`src/rtl/legv8_flags_pkg.sv`:
```
// Shared types and constants for the LEGv8 NZCV flag register and the
// conditional-branch resolution logic.
package legv8_flags_pkg;

  // LEGv8 condition codes as encoded in B.cond.
  typedef enum logic [3:0] {
    COND_EQ = 4'b0000,
    COND_NE = 4'b0001,
    COND_HS = 4'b0010,
    COND_LO = 4'b0011,
    COND_MI = 4'b0100,
    COND_PL = 4'b0101,
    COND_VS = 4'b0110,
    COND_VC = 4'b0111,
    COND_HI = 4'b1000,
    COND_LS = 4'b1001,
    COND_GE = 4'b1010,
    COND_LT = 4'b1011,
    COND_GT = 4'b1100,
    COND_LE = 4'b1101,
    COND_AL = 4'b1110,
    COND_NV = 4'b1111
  } cond_e;

  // Conditional branch flavours presented by the ID stage.
  typedef enum logic [1:0] {
    BR_BCOND = 2'b00,
    BR_CBZ   = 2'b01,
    BR_CBNZ  = 2'b10,
    BR_RSVD  = 2'b11
  } br_kind_e;

  // Bit positions inside the packed {N,Z,C,V} flag vector.
  localparam int NZCV_N = 3;
  localparam int NZCV_Z = 2;
  localparam int NZCV_C = 1;
  localparam int NZCV_V = 0;

  // Architectural flag value after reset.
  localparam logic [3:0] FLAGS_RESET = 4'b0000;

endpackage

```
`src/rtl/bcond_eval.sv`:
```
// Combinational evaluation of a LEGv8 condition code against an NZCV vector.
// Kept standalone so conditional-select logic can share it later.
module bcond_eval
  import legv8_flags_pkg::*;
(
  input  cond_e      cond,
  input  logic [3:0] nzcv,
  output logic       taken
);

  logic n, z, c, v;

  assign n = nzcv[NZCV_N];
  assign z = nzcv[NZCV_Z];
  assign c = nzcv[NZCV_C];
  assign v = nzcv[NZCV_V];

  // Map each condition code to its flag predicate; AL and NV always take.
  always_comb begin
    taken = 1'b1;
    case (cond)
      COND_EQ: taken = z;
      COND_NE: taken = !z;
      COND_HS: taken = c;
      COND_LO: taken = !c;
      COND_MI: taken = n;
      COND_PL: taken = !n;
      COND_VS: taken = v;
      COND_VC: taken = !v;
      COND_HI: taken = c & !z;
      COND_LS: taken = !(c & !z);
      COND_GE: taken = (n == v);
      COND_LT: taken = (n != v);
      COND_GT: taken = !z & (n == v);
      COND_LE: taken = !(!z & (n == v));
      COND_AL: taken = 1'b1;
      COND_NV: taken = 1'b1;
      default: taken = 1'b1;
    endcase
  end

endmodule

```
`src/rtl/branch_flag_unit.sv`:
```
// Architectural NZCV register plus conditional-branch resolver (B.cond, CBZ,
// CBNZ). The decision is registered: a branch sitting in ID during cycle t
// shows up as br_done/br_taken during cycle t+1.
//
// Issue protocol: id_br_valid qualifies id_br_kind/id_cond/id_rt_zero in the
// same cycle. A branch is consumed (resolved) in a cycle where id_br_valid=1,
// flush=0, stall=0 and flag_stall=0; otherwise the upstream logic must keep
// presenting it (or flush it). br_done is a single-cycle pulse per resolved
// branch and br_taken is only meaningful while br_done=1.
module branch_flag_unit
  import legv8_flags_pkg::*;
#(
  parameter int FORWARD_EN = 1
) (
  input  logic       clk,
  input  logic       reset_n,
  input  logic       stall,
  input  logic       flush,
  input  logic       ex_set_flags,
  input  logic       ex_zero,
  input  logic       ex_neg,
  input  logic       ex_carry,
  input  logic       ex_ovf,
  input  logic       id_br_valid,
  input  logic [1:0] id_br_kind,
  input  logic [3:0] id_cond,
  input  logic       id_rt_zero,
  output logic [3:0] flags,
  output logic       br_done,
  output logic       br_taken,
  output logic       flag_stall
);

  localparam bit FWD = (FORWARD_EN != 0);

  logic [3:0] ex_nzcv;
  logic [3:0] eff_flags;
  logic       is_bcond;
  logic       cond_taken;
  logic       fire;
  logic       taken_next;
  br_kind_e   kind;

  assign ex_nzcv  = {ex_neg, ex_zero, ex_carry, ex_ovf};
  assign kind     = br_kind_e'(id_br_kind);
  assign is_bcond = (kind == BR_BCOND);

  // Bypass: a flag-setting instruction in EX feeds a B.cond in ID directly.
  assign eff_flags = (FWD && ex_set_flags) ? ex_nzcv : flags;

  // Without the bypass, a B.cond must wait for the EX flag write to land.
  assign flag_stall = !FWD && id_br_valid && is_bcond && ex_set_flags;

  assign fire = id_br_valid && !flush && !stall && !flag_stall;

  bcond_eval u_bcond_eval (
    .cond  (cond_e'(id_cond)),
    .nzcv  (eff_flags),
    .taken (cond_taken)
  );

  // Select the decision for the branch flavour; reserved kind never takes.
  always_comb begin
    taken_next = 1'b0;
    case (kind)
      BR_BCOND: taken_next = cond_taken;
      BR_CBZ:   taken_next = id_rt_zero;
      BR_CBNZ:  taken_next = !id_rt_zero;
      BR_RSVD:  taken_next = 1'b0;
      default:  taken_next = 1'b0;
    endcase
  end

  // NZCV register: written by flag-setting EX instructions unless frozen.
  // flush only targets the younger branch in ID, so it does not block this.
  always_ff @(posedge clk or negedge reset_n) begin
    if (!reset_n) begin
      flags <= FLAGS_RESET;
    end else if (ex_set_flags && !stall) begin
      flags <= ex_nzcv;
    end
  end

  // Registered decision: one pulse per resolved branch, cleared otherwise.
  always_ff @(posedge clk or negedge reset_n) begin
    if (!reset_n) begin
      br_done  <= 1'b0;
      br_taken <= 1'b0;
    end else begin
      br_done  <= fire;
      br_taken <= fire && taken_next;
    end
  end

endmodule
```
`config.mk`:
```
export PLATFORM = asap7
export DESIGN_NAME = branch_flag_unit
export DESIGN_NICKNAME = d
export VERILOG_FILES = /design/src/rtl/legv8_flags_pkg.sv /design/src/rtl/bcond_eval.sv /design/src/rtl/branch_flag_unit.sv
export SDC_FILE = /design/constraint.sdc
export NUM_CORES = 1
export LEC_CHECK = 0
export ABC_AREA = 1
export BUFFER_PORTS_ARGS = -buffer_cell BUFx4_ASAP7_75t_R
export CORE_ASPECT_RATIO = 0.8
export CORE_MARGIN = 1
export CORE_UTILIZATION = 30
export CORNER = WC
export CTS_BUF_LIST = BUFx4_ASAP7_75t_R BUFx8_ASAP7_75t_R BUFx16f_ASAP7_75t_R
export CTS_CLUSTER_DIAMETER = 15
export CTS_CLUSTER_SIZE = 30
export DETAILED_ROUTE_END_ITERATION = 10
export GPL_TIMING_DRIVEN = 0
export SLEW_MARGIN = 10
export SYNTH_ARGS = -nofsm -noshare
export SYNTH_HDL_FRONTEND = slang
export SYNTH_SLANG_ARGS = --single-unit
```
`constraint.sdc`:
```
# times in ps, capacitances in fF
create_clock -name clk -period 912 [get_ports clk]
set_input_delay 228 -clock clk [delete_from_list [all_inputs] [get_ports clk]]
set_output_delay 228 -clock clk [all_outputs]
set_load 10 [all_outputs]
```
; After elaboration in Yosys (flattened, before gate mapping)
; Index checks and enable logic that the tools add are counted.
[classes]
eq_ne = 20
muxes = 3
bitwise_logic = 2
reduce_logical = 16
[op_table]
columns = operator, count
row1 = $eq A4 B4 Y1 const B, 8
row2 = $eq A4 B3 Y1 const B, 4
row3 = $pmux W1 S15, 1
row4 = $logic_not A1 Y1, 9
row5 = $eq A4 B2 Y1 const B, 2
row6 = $eq A2 B2 Y1 const B, 2
row7 = $eq A4 B1 Y1 const B, 1
row8 = $logic_and A1 B1 Y1, 4
row9 = $logic_not A4 Y1, 1
row10 = $mux W4, 1
row11 = $pmux W1 S4, 1
row12 = $and A1 B1 Y1, 2
row13 = $eq A2 B1 Y1 const B, 1
row14 = $logic_not A2 Y1, 1
row15 = $reduce_or A2 Y1, 1
row16 = $eq A1 B1 Y1, 1
row17 = $ne A1 B1 Y1, 1
[totals]
register_bits = 6
inputBits = 17
output_inout_bits = 7
wordCells = 44

; Logic depth before layout (Yosys ltp)
; Gate-level depths: netlist of the first run.
[logic_depth]
depth_word = 7
depth_mapped = 9
mapped_depth_nobuf = 8

; Hierarchy
; Synthesis of the first run repeated with hierarchy kept, for this count alone.
[hier_totals]
cells_unflattened = 88
area_unflattened_um2 = 10.483
[by_module_without_submodules]
columns = mod, n_inst, cells_per_inst, area_each_um2, seq_area_each_um2
row1 = branch_flag_unit, 1, 43, 5.540, 2.274
row2 = bcond_eval, 1, 45, 4.943, 0.000

; Worst setup path after synthesis of the first run
; OpenSTA, ideal clock, no wires.
[synth_timing]
kind = input port to flip-flop
start = input port ex_set_flags
end = register br_taken
t_arrival_ps = 420.9
required_time_ps = 875.8
path_slack_ps = 454.8
stages = 8
n_path_buf = 2
cell_sequence = BUFx12f -> BUFx12f -> OAI21x1 -> AO21x1 -> NAND2x1 -> NAND2x1 -> NOR2x1 -> AOI21x1
[synth_via]
elab_chain_cells = 7
elab_cells_between_ends = 14
[synth_lines]
columns = element, line
row1 = from (decl), branch_flag_unit.sv:19  ; input logic ex_set_flags,
row2 = $mux W4 (*), branch_flag_unit.sv:49  ; assign eff_flags = (FWD && ex_set_flags) ? ex_nzcv : flags;
row3 = $eq A1 B1 Y1 / $logic_not A1 Y1 (equally long branches), n/a
row4 = "$and A1 B1 Y1, on equally long branches", n/a
row5 = "$logic_not A1 Y1, on equally long branches", "bcond_eval.sv:35, bcond_eval.sv:31"
row6 = $pmux W1 S15 (*), bcond_eval.sv:21  ; case (cond)
row7 = $pmux W1 S4 (*), branch_flag_unit.sv:65  ; case (kind)
row8 = $logic_and A1 B1 Y1 (*), branch_flag_unit.sv:91  ; br_taken <= fire && taken_next;
row9 = to (signal assigned), branch_flag_unit.sv:91
row10 = to (decl), branch_flag_unit.sv:30  ; output logic br_taken,
; Mark *: on every way between the ends. The rest lies on a longest branch, timed or not.
; A chain may end at the register's enable or synchronous reset.

; Worst setup path in the final report of the first run
[layout_timing]
start = register flags[3]
end = output port flags[3]
[layout_rtl]
columns = element, line
row1 = from (decl), branch_flag_unit.sv:28  ; output logic [3:0] flags,
row2 = from (signal assigned), branch_flag_unit.sv:80  ; flags <= ex_nzcv;
; No word-level cell between the ends.

==> run summary, run 1 <==
The run finished with clean final reports. For this design the ratio of total power to cell area is roughly 1700 nW/um2. In the routed layout, each cell is associated on average with a via count of around 5. The worst-case clock buffer depth is 2. The worst hold path begins at flags[2]$_DFFE_PN0P_.

The summed negative setup slack over all endpoints is 0 ps. Setup repair after global routing left no endpoint under its margin. The worst-case clock skew came out at 1.05 ps.

The maximum achievable frequency is 2000 MHz. The number of top-level pins is 24. The deepest level of the CTS H-tree came out at 1. The arrival time of data at the critical path endpoint came out at 273 ps. The detailed-routed wire length on M3 came out at 97 um. The maximum fanout along the worst path came out at 3. The most instantiated flip-flop cell in the synthesis netlist is DFFASRHQNx1_ASAP7_75t_R. The number of cells on the worst hold path came out at 2.

The number of clock sinks seen by CTS is 6. Routed signal wires occupy layers up through M5. The number of diodes came out at 0. The worst endpoint required time is 684 ps.

The total via count after detailed routing came out at 892. In this run the critical register-to-register path is captured at br_taken$_DFF_PN0_. Once the floorplan was initialized, standard cells occupied 31.8% of the core.

The mean cell area of the mapped netlist came out at 0.110 um2. In this run the critical register-to-register path is launched from flags[3]$_DFFE_PN0P_. The number of synthesized register bits came out at 6. The die width is 9.08 um. The area enclosed by the die boundary is 69.6 um2. The number of cells on the worst reg-to-reg path came out at 7. The non-filler instance count after layout is between 150 and 200.

The type of origin of the critical path is a register. The global-route total usage across every layer is 4.34%. The first global-routing pass estimated ~380 um of wire. After detailed routing, the average wire length per cell comes to between 1 and 1.5 um. The number of remaining DRC errors came out at 0. The detail route stage leaves a number of antenna-violating nets equal to 0.

The kind of path behind the tightest hold check is register to register. The number of slew-limit violations in the final report came to 0. The count of buffers added on input and output ports is 19. The via count of the first global-routing pass came to around 910.

The clock root buffer is BUFx4_ASAP7_75t_R. The detailed-route wire length came out at 215 um. Traced cell by cell, the critical path runs through INVx1, BUFx4. Sorting the synthesized cells by how often they occur yields NAND2x1_ASAP7_75t_R, INVx1_ASAP7_75t_R, NOR2x1_ASAP7_75t_R. The headroom to the max-slew limit came out at 74.7%. The final number of hold-violating endpoints came out at 0. The register clock-pin slew on the reported worst setup and hold paths is approximately 17 ps.

After synthesis, the netlist uses 23 different library cells. The clock period could shrink to around 500 ps. The clock insertion delay at the later pin of the skew report came out at roughly 64 ps. The first TritonRoute pass finished after 2 iterations.

The number of standard cells after synthesis came out at 109. The core region is approximately 38 um2. In this run the cell area of the synthesized design comes to 12.0 um2. In the post-synthesis netlist, the cell with the most instances is NAND2x1_ASAP7_75t_R. The post-synthesis sequential area ratio came out at 18.9%.

The buffers inserted during post-CTS setup optimization came out at 0. The fraction of final layout cells sized beyond drive strength 1 came out at 29.4%. The final weighted congestion in routability-driven placement is around 0.48. The register-to-register setup slack is 581 ps. For this run, the number of Yosys warnings is 1. The highest ir drop seen on vdd came out at 0.535 mV. On the critical path, the stage with the largest delay is an instance of DFFASRHQNx1_ASAP7_75t_R. The total leakage power is 0.165 uW.

In the final routing, the length of wire on M2 measures 86 um. The post-route clock period utilization came out at approximately 55%. The total of cells resized after clock tree synthesis is 0. The worst setup path is captured at an output pin. The signed area change from the synthesized netlist to the final layout came out at 30.1%.

The M4 layer wire length in the routed design is 22 um. Of all flip-flops after synthesis, the portion carrying an async set or reset was 100%. The number of rows created at floorplan is 20. The total power consumption of the routed design came out at 27.3 uW. Entering global routing, the biggest net connects 11 pins. TritonCTS built the clock tree. Summed over all nets, the half-perimeter wirelength after detailed placement is 193 um.

The global-route congestion overflow total came out at 0. The slew at the pin closest to its max-slew limit is 81.1 ps. The chip height came out at 7.67 um. The number of CTS-inserted buffers came out at 3.

The number of DRC markers in iteration 0 came out at 1. Buffers inserted to repair hold after CTS numbered 0. The max-cap check violation count came out at 0. Setup violations remaining at the end of the flow were counted as 0.

The portion of synthesized cell area occupied by the leading cell type came out at 18.9%. The cell count after placement is between 150 and 200. The largest stage delay on the critical path is 116 ps. The net count of the finished layout is 155. Yosys attributes the largest share of cell area to DFFASRHQNx1_ASAP7_75t_R, NAND2x1_ASAP7_75t_R, NOR2x1_ASAP7_75t_R, AOI21x1_ASAP7_75t_R, OAI21x1_ASAP7_75t_R. The critical path is of the register to output pin type. The synthesized design spends more area on one cell type than any other, namely DFFASRHQNx1_ASAP7_75t_R. The path with the worst hold slack has its endpoint at flags[2]$_DFFE_PN0P_.
-- layer usage --
layer,up-vias,GRT usage [%]
M2,452,9.85
M1,383,-
M6,0,0
M4,12,2.27
M5,0,1.13
M7,-,0
M3,45,8.08
-- cell families after synthesis --
logic type | after synthesis | synth area share [%]
AND/OR/NAND/NOR | 50 | 40.7
AO/OA/AOI/OAI | 25 | 23.0
flip-flops | 6 | 18.9
buffers and inverters | 25 | 15.3
other | 2 | 0.726
XOR/XNOR | 1 | 1.45
-- placed cells by master, fill, tap and decap left out, types with 2 or more instances in the layout --
| master | n |
|---|---|
| OAI21x1_ASAP7_75t_R | 9 |
| NOR2x2_ASAP7_75t_R | 4 |
| AOI21x1_ASAP7_75t_R | 9 |
| TIEHIx1_ASAP7_75t_R | 6 |
| BUFx12f_ASAP7_75t_R | 2 |
| BUFx2_ASAP7_75t_R | 2 |
| BUFx6f_ASAP7_75t_R | 2 |
| OR4x1_ASAP7_75t_R | 2 |
| AND2x4_ASAP7_75t_R | 2 |
| DFFASRHQNx1_ASAP7_75t_R | 6 |
| INVx2_ASAP7_75t_R | 3 |
| AO21x1_ASAP7_75t_R | 6 |
| AND2x2_ASAP7_75t_R | 3 |
| NOR2x1_ASAP7_75t_R | 13 |
| AND3x1_ASAP7_75t_R | 5 |
| INVx1_ASAP7_75t_R | 16 |
| NAND2x1_ASAP7_75t_R | 18 |
| BUFx4_ASAP7_75t_R | 22 |
-- sequential cells by signal (all words and copies together) (netlist names) --
register	cells
flags	4
br_done	1
br_taken	1
-- worst max-delay path, delay by kind of cell, from the launching register on --
| kind | cells | cell delay (ps) |
|---|---|---|
| flip-flops | 1 | 116 |
| buffers and inverters | 2 | 91 |
-- report_power, final --
| group | total (uW) | internal [uW] | switching, uW |
|---|---|---|---|
| logic | 14.7 | 5.85 | 8.71 |
| registers | 5.83 | 5.21 | 0.612 |
| clock network | 6.73 | 4.58 | 2.14 |
-- through the flow --
stage               hold slack, ps  utilization (%)  setup WS, ps  area [um2]
finish                         123             41.3           411        15.7
global route                   130             41.3           399        15.7
detailed placement             123             40.5           429        15.4
global placement               122             40.5           430        15.4
floorplan                      177                -           455        12.3
CTS                            125             41.3           408        15.7
-- final cells by class --
cell class,count,area (um2)
sequential,6,2.27
fill,209,22.2
multi-input combinational,76,7.84
clock buffer,3,0.306
tie,7,0.306
timing repair buffer,19,1.94
inverter,19,0.875
tap,40,1.17
buffer,6,0.962
-- worst max path at each step --
| stage | endpoint | slack (ps) | from | depth (start not counted) |
|---|---|---|---|---|
| finish | flags[3] | 411 | flags[3]$_DFFE_PN0P_ | 2 |
| global route | flags[3] | 399 | flags[3]$_DFFE_PN0P_ | 2 |
| floorplan | br_taken$_DFF_PN0_ | 455 | ex_set_flags | 8 |
| CTS | flags[3] | 408 | flags[3]$_DFFE_PN0P_ | 2 |
| global placement | br_taken$_DFF_PN0_ | 430 | id_cond[3] | 9 |
| detailed placement | br_taken$_DFF_PN0_ | 429 | id_cond[3] | 9 |
No activity file was read; power rests on OpenSTA's default activity.
==> run 2, diff against run 1 <==
Settings changed: ABC_AREA 1 to 0.
Clock period 912 ps to 450 ps, I/O delays scaled along.
==> run 2 against run 1 <==
Effect of this change: cell count decreased by 19%; die area decreased by 20%; combinational power rose by 76%; power is 90% higher; sequential cell count did not move; critical path type is now register to register; largest power group unchanged; synthesized cell count decreased by 28%; highest routed layer unchanged; clock skew increased by 0.44 ps.
==> run summary, run 2 <==
The path class of the tightest hold or removal check is input port to asynchronous set/reset pin. The synthesis warning total came out at 1. The detailed-placement wirelength estimate came out at 161 um.

For this run, the top clock speed supported by timing is 2490 MHz. Max-cap violations in this run came to 0. In the final layout, the registers with the most flip-flops are flags x4, br_done x1, br_taken x1. The critical path endpoint category is a register. The number of remaining DRC errors came out at 0.

For the finished layout, the period the worst path requires is 401 ps. The number of endpoints failing setup at the final stage came out at 0. The number of search-and-repair iterations in the first detailed-routing pass is 2.

The final layout net count is 127. The maximum fanout along the worst path came out at 3. Input and output buffers added on the ports amount to 22. The slew at the pin closest to its max-slew limit came out at 72.9 ps. The post-synthesis sequential area ratio came out at between 20% and 30%.

The critical path is of the register to register type. The count of hold buffers inserted by post-cts repair is 0. The die width came out at between 8 and 9 um. Buffers added to address setup during post-CTS repair amount to 0. The number of top-level pins is 24.

The final number of hold-violating endpoints came out at 0. The async set or reset register ratio after synthesis is 100%. The number of standard cells after synthesis is approximately 80. The via count of the first global-routing pass is about 740. The headroom to the max-slew limit is 77.2%. The post-place instance area is around 12 um2. Across the VDD grid, the largest voltage drop is 0.820 mV.

The first global-routing pass estimated 314 um of wire. The number of clock sinks seen by CTS is 6. The cell at the slowest stage of the critical path is DFFASRHQNx1_ASAP7_75t_R.

0 antenna diodes ended up in the layout. The most instantiated flip-flop cell in the synthesis netlist is DFFASRHQNx1_ASAP7_75t_R. The total leakage power is 0.132 uW.

The worst endpoint required time is approximately 510 ps. The worst setup path is launched from a register. The number of DRC markers in iteration 0 is 12.

At the end of routability-driven placement, the weighted congestion stood at 0.477. The chip height came out at between 6 and 7 um. The most critical setup path has its startpoint at flags[3]$_DFFE_PN0P_. In the post-synthesis netlist, the cell with the most instances is INVx1_ASAP7_75t_R. The detailed-route wire length is between 150 and 200 um.

The area of the core is between 20 and 30 um2. The number of synthesized register bits is 6. The number of rows created at floorplan came out at 17. Leaving out fill and tap cells, the most frequent cells in the layout are BUFx4_ASAP7_75t_R, INVx1_ASAP7_75t_R, AO21x1_ASAP7_75t_R. In this run the biggest area consumer among cell types represents 25.4% of the synthesized area. The global-route congestion overflow total came out at 0. The largest stage delay on the critical path is 109 ps.

TritonCTS built the clock tree. Dividing the detail-routed wire length by the instance count gives between 1 and 1.5 um. The signed area change from the synthesized netlist to the final layout came out at 42.0%. The global-route total usage across every layer came out at 4.40%. The share of the core filled with cells in the final layout came out at 45.8%. The cell area after layout is 12.7 um2. Ranked by flip-flop count, first place goes to flags.

The area enclosed by the die boundary came out at 55.8 um2. Setup repair after global routing left no endpoint under its margin. Leaving out fill and tap cells, the most frequent cell in the layout is BUFx4_ASAP7_75t_R.

The worst register-to-register path begins at flags[3]$_DFFE_PN0P_. The maximum number of pins on one net before global-route repair is 11. For the worst-skew pair, the clock arrives at the later sink with an insertion delay of between 60 and 70 ps. The critical path goes through XOR2x1, OR3x1, NAND2x1, XNOR2x2, AO222x2, OA31x2. The number of slew-limit violations in the final report is 0.

The effective utilization at floorplan is 32.2%. The fraction of final layout cells sized beyond drive strength 1 is 42.6%. The number of distinct library cells after synthesis came out at 24.

The number of fillers in the final layout came out at 179. After synthesis, the most frequently instantiated cells are INVx1_ASAP7_75t_R, AO21x1_ASAP7_75t_R, AND3x1_ASAP7_75t_R, NAND2x1_ASAP7_75t_R, DFFASRHQNx1_ASAP7_75t_R. The flow ran to the end, and the final reports show no timing, DRC or antenna violations.

In this run the clock root is driven by a BUFx4_ASAP7_75t_R. The number of clock buffers added by TritonCTS is 3. The count of antenna-violating nets left after detailed routing is 0.

After synthesis, the cell types taking the most area are DFFASRHQNx1_ASAP7_75t_R, AO21x1_ASAP7_75t_R, INVx1_ASAP7_75t_R, AND3x1_ASAP7_75t_R, NAND2x1_ASAP7_75t_R. The summed negative setup slack over all endpoints came out at 0 ps. The post-route clock period utilization came out at between 80% and 90%. The largest total area in the synthesized netlist belongs to DFFASRHQNx1_ASAP7_75t_R. For this design the ratio of total power to cell area is 4070 nW/um2. The register clock-pin slew on the reported worst setup and hold paths is 17 ps. The total via count after detailed routing came out at between 700 and 800. The total of cells resized after clock tree synthesis is 0. For the final database, setup skew stands at approximately 1.5 ps. Using the TritonRoute via totals, the vias-per-cell ratio works out to between 5 and 6. The worst hold slack across all endpoints is 47.0 ps. The cell area after technology mapping is 8.95 um2. The mean cell area of the mapped netlist came out at ~0.11 um2. In this run the deepest clock path goes through 2 buffers. The number of flip-flops in the largest register is 4. CTS built an H-tree with a depth of 1.

The arrival time of data at the critical path endpoint is 457 ps.
==> run 2: cell count changes in the layout (fill, tap and decap cells not counted), sizes merged, moves of 3 or more <==
| cell | change |
|---|---|
| AO21 | +3 |
| AOI21 | -9 |
| NAND2 | -11 |
| NOR2 | -16 |
| OA21 | +4 |
| OA211 | +3 |
| OAI21 | -8 |
| XNOR2 | +5 |
==> run 2: cells by family after synthesis <==
kind of cell              Yosys count  synth area share, %
xor gates and xnor gates            6                 11.4
DFF                                 6                 25.4
buffers and inverters              19                 11.1
AOI/OAI and AO/OA                  20                 25.4
other                               2                0.977
and+or+nand+nor                    25                 25.7
==> run 2: worst max-delay path: cells and delay by family, from the launching register on <==
family,cells,cell delay [ps]
AO/OA/AOI/OAI,2,102
XOR/XNOR,2,108
flip-flops,1,109
AND/OR/NAND/NOR,2,72
==> run 2: metal layers <==
| metal | vias up | GRT usage [%] | routed length (um) |
|---|---|---|---|
| M2 | 373 | 9.82 | 79 |
| M1 | 303 | - | - |
| M3 | 37 | 7.38 | 75 |
| M6 | 0 | 0 | 0 |
| M7 | - | 0 | 0 |
| M4 | 8 | 3.37 | 23 |
| M5 | 0 | 1.23 | 6 |
==> run 2: power breakdown <==
group | internal, uW | switching [uW]
Combinational | 12.4 | 13.4
Sequential | 10.9 | 1.29
Clock | 9.29 | 4.37
Total | 32.6 | 19.1
==> run 2: final timing paths <==
check | to | slack, ps | cells past startpoint
worst max-delay path | br_taken$_DFF_PN0_ | 49 | 6
worst min-delay path | flags[0]$_DFFE_PN0P_ | 47 | 1
worst max register to register | br_taken$_DFF_PN0_ | 49 | 6
worst min register to register | flags[2]$_DFFE_PN0P_ | 127 | 2
max in group asynchronous | br_done$_DFF_PN0_ | 390 | 1
min in group clk | br_done$_DFF_PN0_ | 89 | 2
==> run 2: stage by stage <==
step | setup WS, ps | total power [uW] | std cells
2_1_floorplan | 65.0 | 30.8 | 83
3_3_place_gp | 38.4 | 38.3 | 139
3_5_place_dp | 37.3 | 38.4 | 139
4_1_cts | 49.2 | 52.0 | 142
5_1_grt | 39.7 | 53.9 | 142
6_report | 49.0 | 51.8 | 142
==> run 2: area by class of cell <==
type,instances,area [um2],area share (%)
clock buffer,3,0.306,2.41
tie,7,0.306,2.41
sequential,6,2.27,17.9
timing repair buffer,22,2.25,17.7
multi-input combinational,51,5.60,44.0
tap,34,0.991,7.80
inverter,17,0.773,6.08
buffer,2,0.219,1.72
==> run 3, diff against run 2 <==
Settings changed: CORE_ASPECT_RATIO 0.8 to 0.6.
==> run 3 against run 2 <==
Effect of this change: register-to-register slack worse by 2 ps; fmax down 0.61%; clock power about the same; cell count down 2.8%; global-route usage up 0.28 points; worst hold slack better by 0.64 ps; combinational power about the same; sequential share of layout area up 0.17 points; worst setup slack worse by 2.5 ps; power about the same; core utilization down 1.5 points; via count up 0.42%; critical path type unchanged; largest cell class unchanged; largest power group unchanged.
==> run summary, run 3 (synthesis results as in run 2) <==
The non-filler instance count after layout came out at approximately 140. The final weighted congestion in routability-driven placement is 0.503. The count of hold buffers inserted by post-cts repair came out at 0. The critical path in this run is classified as register to register. Gates resized during post-CTS repair numbered 0. Leaving out fill and tap cells, the most frequent cells in the layout are BUFx4_ASAP7_75t_R, INVx1_ASAP7_75t_R, AO21x1_ASAP7_75t_R. The slew at the pin closest to its max-slew limit came out at ~74 ps.

The area of the core is 28.4 um2. Of the cells placed in the final design, the portion with a size suffix greater than 1 is 42.6%. The number of search-and-repair iterations in the first detailed-routing pass came out at 2. STA classifies the critical path startpoint as a register.

At the end of the flow, the number of nets in the layout was 127. The signed area change from the synthesized netlist to the final layout came out at 40.7%. In this run the worst path has a maximum fanout of 3.

The arrival time of data at the critical path endpoint came out at 459 ps. The global-route congestion overflow total is 0. The TritonCTS clock tree is done. The detailed-route wire length came out at 191 um. More flip-flops sit in one register than any other, and that register is flags. The detail route stage leaves a number of antenna-violating nets equal to 0. Pin placement for this block handled 24 I/O pins. The number of flip-flops in the largest register is 4.

The total via count after detailed routing came out at 724. The number of remaining DRC errors is 0. Max-cap violations in this run came to 0.

The global-route total usage across every layer came out at approximately 4.7%. The minimum period implied by the final worst setup slack came out at 403 ps. The total power divided by cell area is 4110 nW/um2. The number of diodes is 0. The detailed-placement wirelength estimate came out at 165 um. The cell count after placement is 135. The largest registers in the layout are flags x4, br_done x1, br_taken x1. Once the floorplan was initialized, standard cells occupied 31.5% of the core. The final number of hold-violating endpoints was 0. Hold timing on the final database bottoms out at a slack of 47.6 ps.

Port buffering added 22 buffers. Clock skew on the completed layout was measured at 1.45 ps. The floorplan has 15 rows. The number of endpoints failing setup at the final stage came out at 0.

The library cell used most frequently in the layout, excluding fill and tap cells, is BUFx4_ASAP7_75t_R. Using the TritonRoute via totals, the vias-per-cell ratio works out to 5.25. The longest clock path from root to sink contains 2 buffers. The flow ran to the end, and the final reports show no timing, DRC or antenna violations. The highest ir drop seen on vdd came out at 1.19 mV. The number of clock sinks seen by CTS came out at 6.

The number of DRC markers in iteration 0 is 7. The clock root buffer is BUFx4_ASAP7_75t_R. The number of CTS-inserted buffers is 3.

Timing would allow up to 2480 MHz. The share of the core filled with cells in the final layout came out at between 40 and 50%. The worst endpoint required time is 506 ps.

The buffers inserted during post-CTS setup optimization is 0. In the finished design, the share of the clock period the worst path needs comes to 89.7%. The area enclosed by the die boundary is roughly 56 um2. The clock insertion delay at the later pin of the skew report came out at around 64 ps.

The wire length of the first global-routing pass came out at 316 um. In this run the tightest slew margin relative to its limit is between 70% and 80%. The number of cells on the worst reg-to-reg path is 6.

The chip height came out at 6.23 um. The number of slew-limit violations in the final report is 0. The via count of the first global-routing pass came out at 695. After detailed routing, the average wire length per cell comes to 1.38 um. In this run the worst hold path is classified as input port to asynchronous set/reset pin. The die width is 9.05 um. Setup repair after global routing left no endpoint under its margin. The register clock-pin slew on the reported worst setup and hold paths came out at roughly 17 ps.

For this design the static power due to leakage is 0.132 uW. For the final routed database, the setup TNS stands at 0 ps. The critical path endpoint category is a register. The maximum number of pins on one net before global-route repair is 11. The deepest level of the CTS H-tree is 1.
## run 3: cell counts in the layout (fill, tap and decap cells not counted)
No cell type changed its count.
## run 3: worst paths after layout
kind / to / start / slack, ps
worst max-delay path: br_taken$_DFF_PN0_ / flags[3]$_DFFE_PN0P_ / 47
worst min-delay path: flags[2]$_DFFE_PN0P_ / reset_n / 48
worst max register to register: br_taken$_DFF_PN0_ / flags[3]$_DFFE_PN0P_ / 47
worst min register to register: flags[2]$_DFFE_PN0P_ / flags[2]$_DFFE_PN0P_ / 129
max in group asynchronous: br_done$_DFF_PN0_ / reset_n / 390
min in group clk: br_done$_DFF_PN0_ / id_br_valid / 91
## run 3: area by class of cell
type | instances | area [um2]
inverters | 17 | 0.773
clock buffers | 3 | 0.306
repair buffers | 22 | 2.25
tie cells | 7 | 0.306
multi-input cells | 51 | 5.60
well taps | 30 | 0.875
flip-flops and latches | 6 | 2.27
fillers | 176 | 15.8
plain buffers | 2 | 0.219
## run 3: worst max-delay path: stages (launching register included)
cell and delay [ps]:
DFFASRHQNx1_ASAP7_75t_R 111, XOR2x1_ASAP7_75t_R 54, OR3x1_ASAP7_75t_R 52, NAND2x1_ASAP7_75t_R 21, XNOR2x2_ASAP7_75t_R 55, AO222x2_ASAP7_75t_R 63, OA31x2_ASAP7_75t_R 39
## run 3: per-layer routing
layer	wire, um	part of all wire (%)	vias up	global-route usage (%)
M1	-	-	304	-
M2	94	49	381	11.9
M3	71	37	32	7.22
M4	19	9.9	7	2.78
M5	5	2.6	0	1.09
M6	0	0	0	0
M7	0	0	-	0
## run 3: report_power, final
group	internal (uW)	switching [uW]
logic	12.4	13.5
registers	10.9	1.32
clock network	9.29	4.20
## run 3: stage by stage
| stage | worst slack [ps] | total power, uW | area, um2 |
|---|---|---|---|
| after floorplan | 65.0 | 30.8 | 9.17 |
| after global placement | 37.7 | 38.4 | 12.3 |
| after detailed placement | 36.0 | 38.5 | 12.3 |
| after CTS | 46.1 | 51.9 | 12.6 |
| after global routing | 38.3 | 53.8 | 12.6 |
| final | 46.5 | 51.7 | 12.6 |
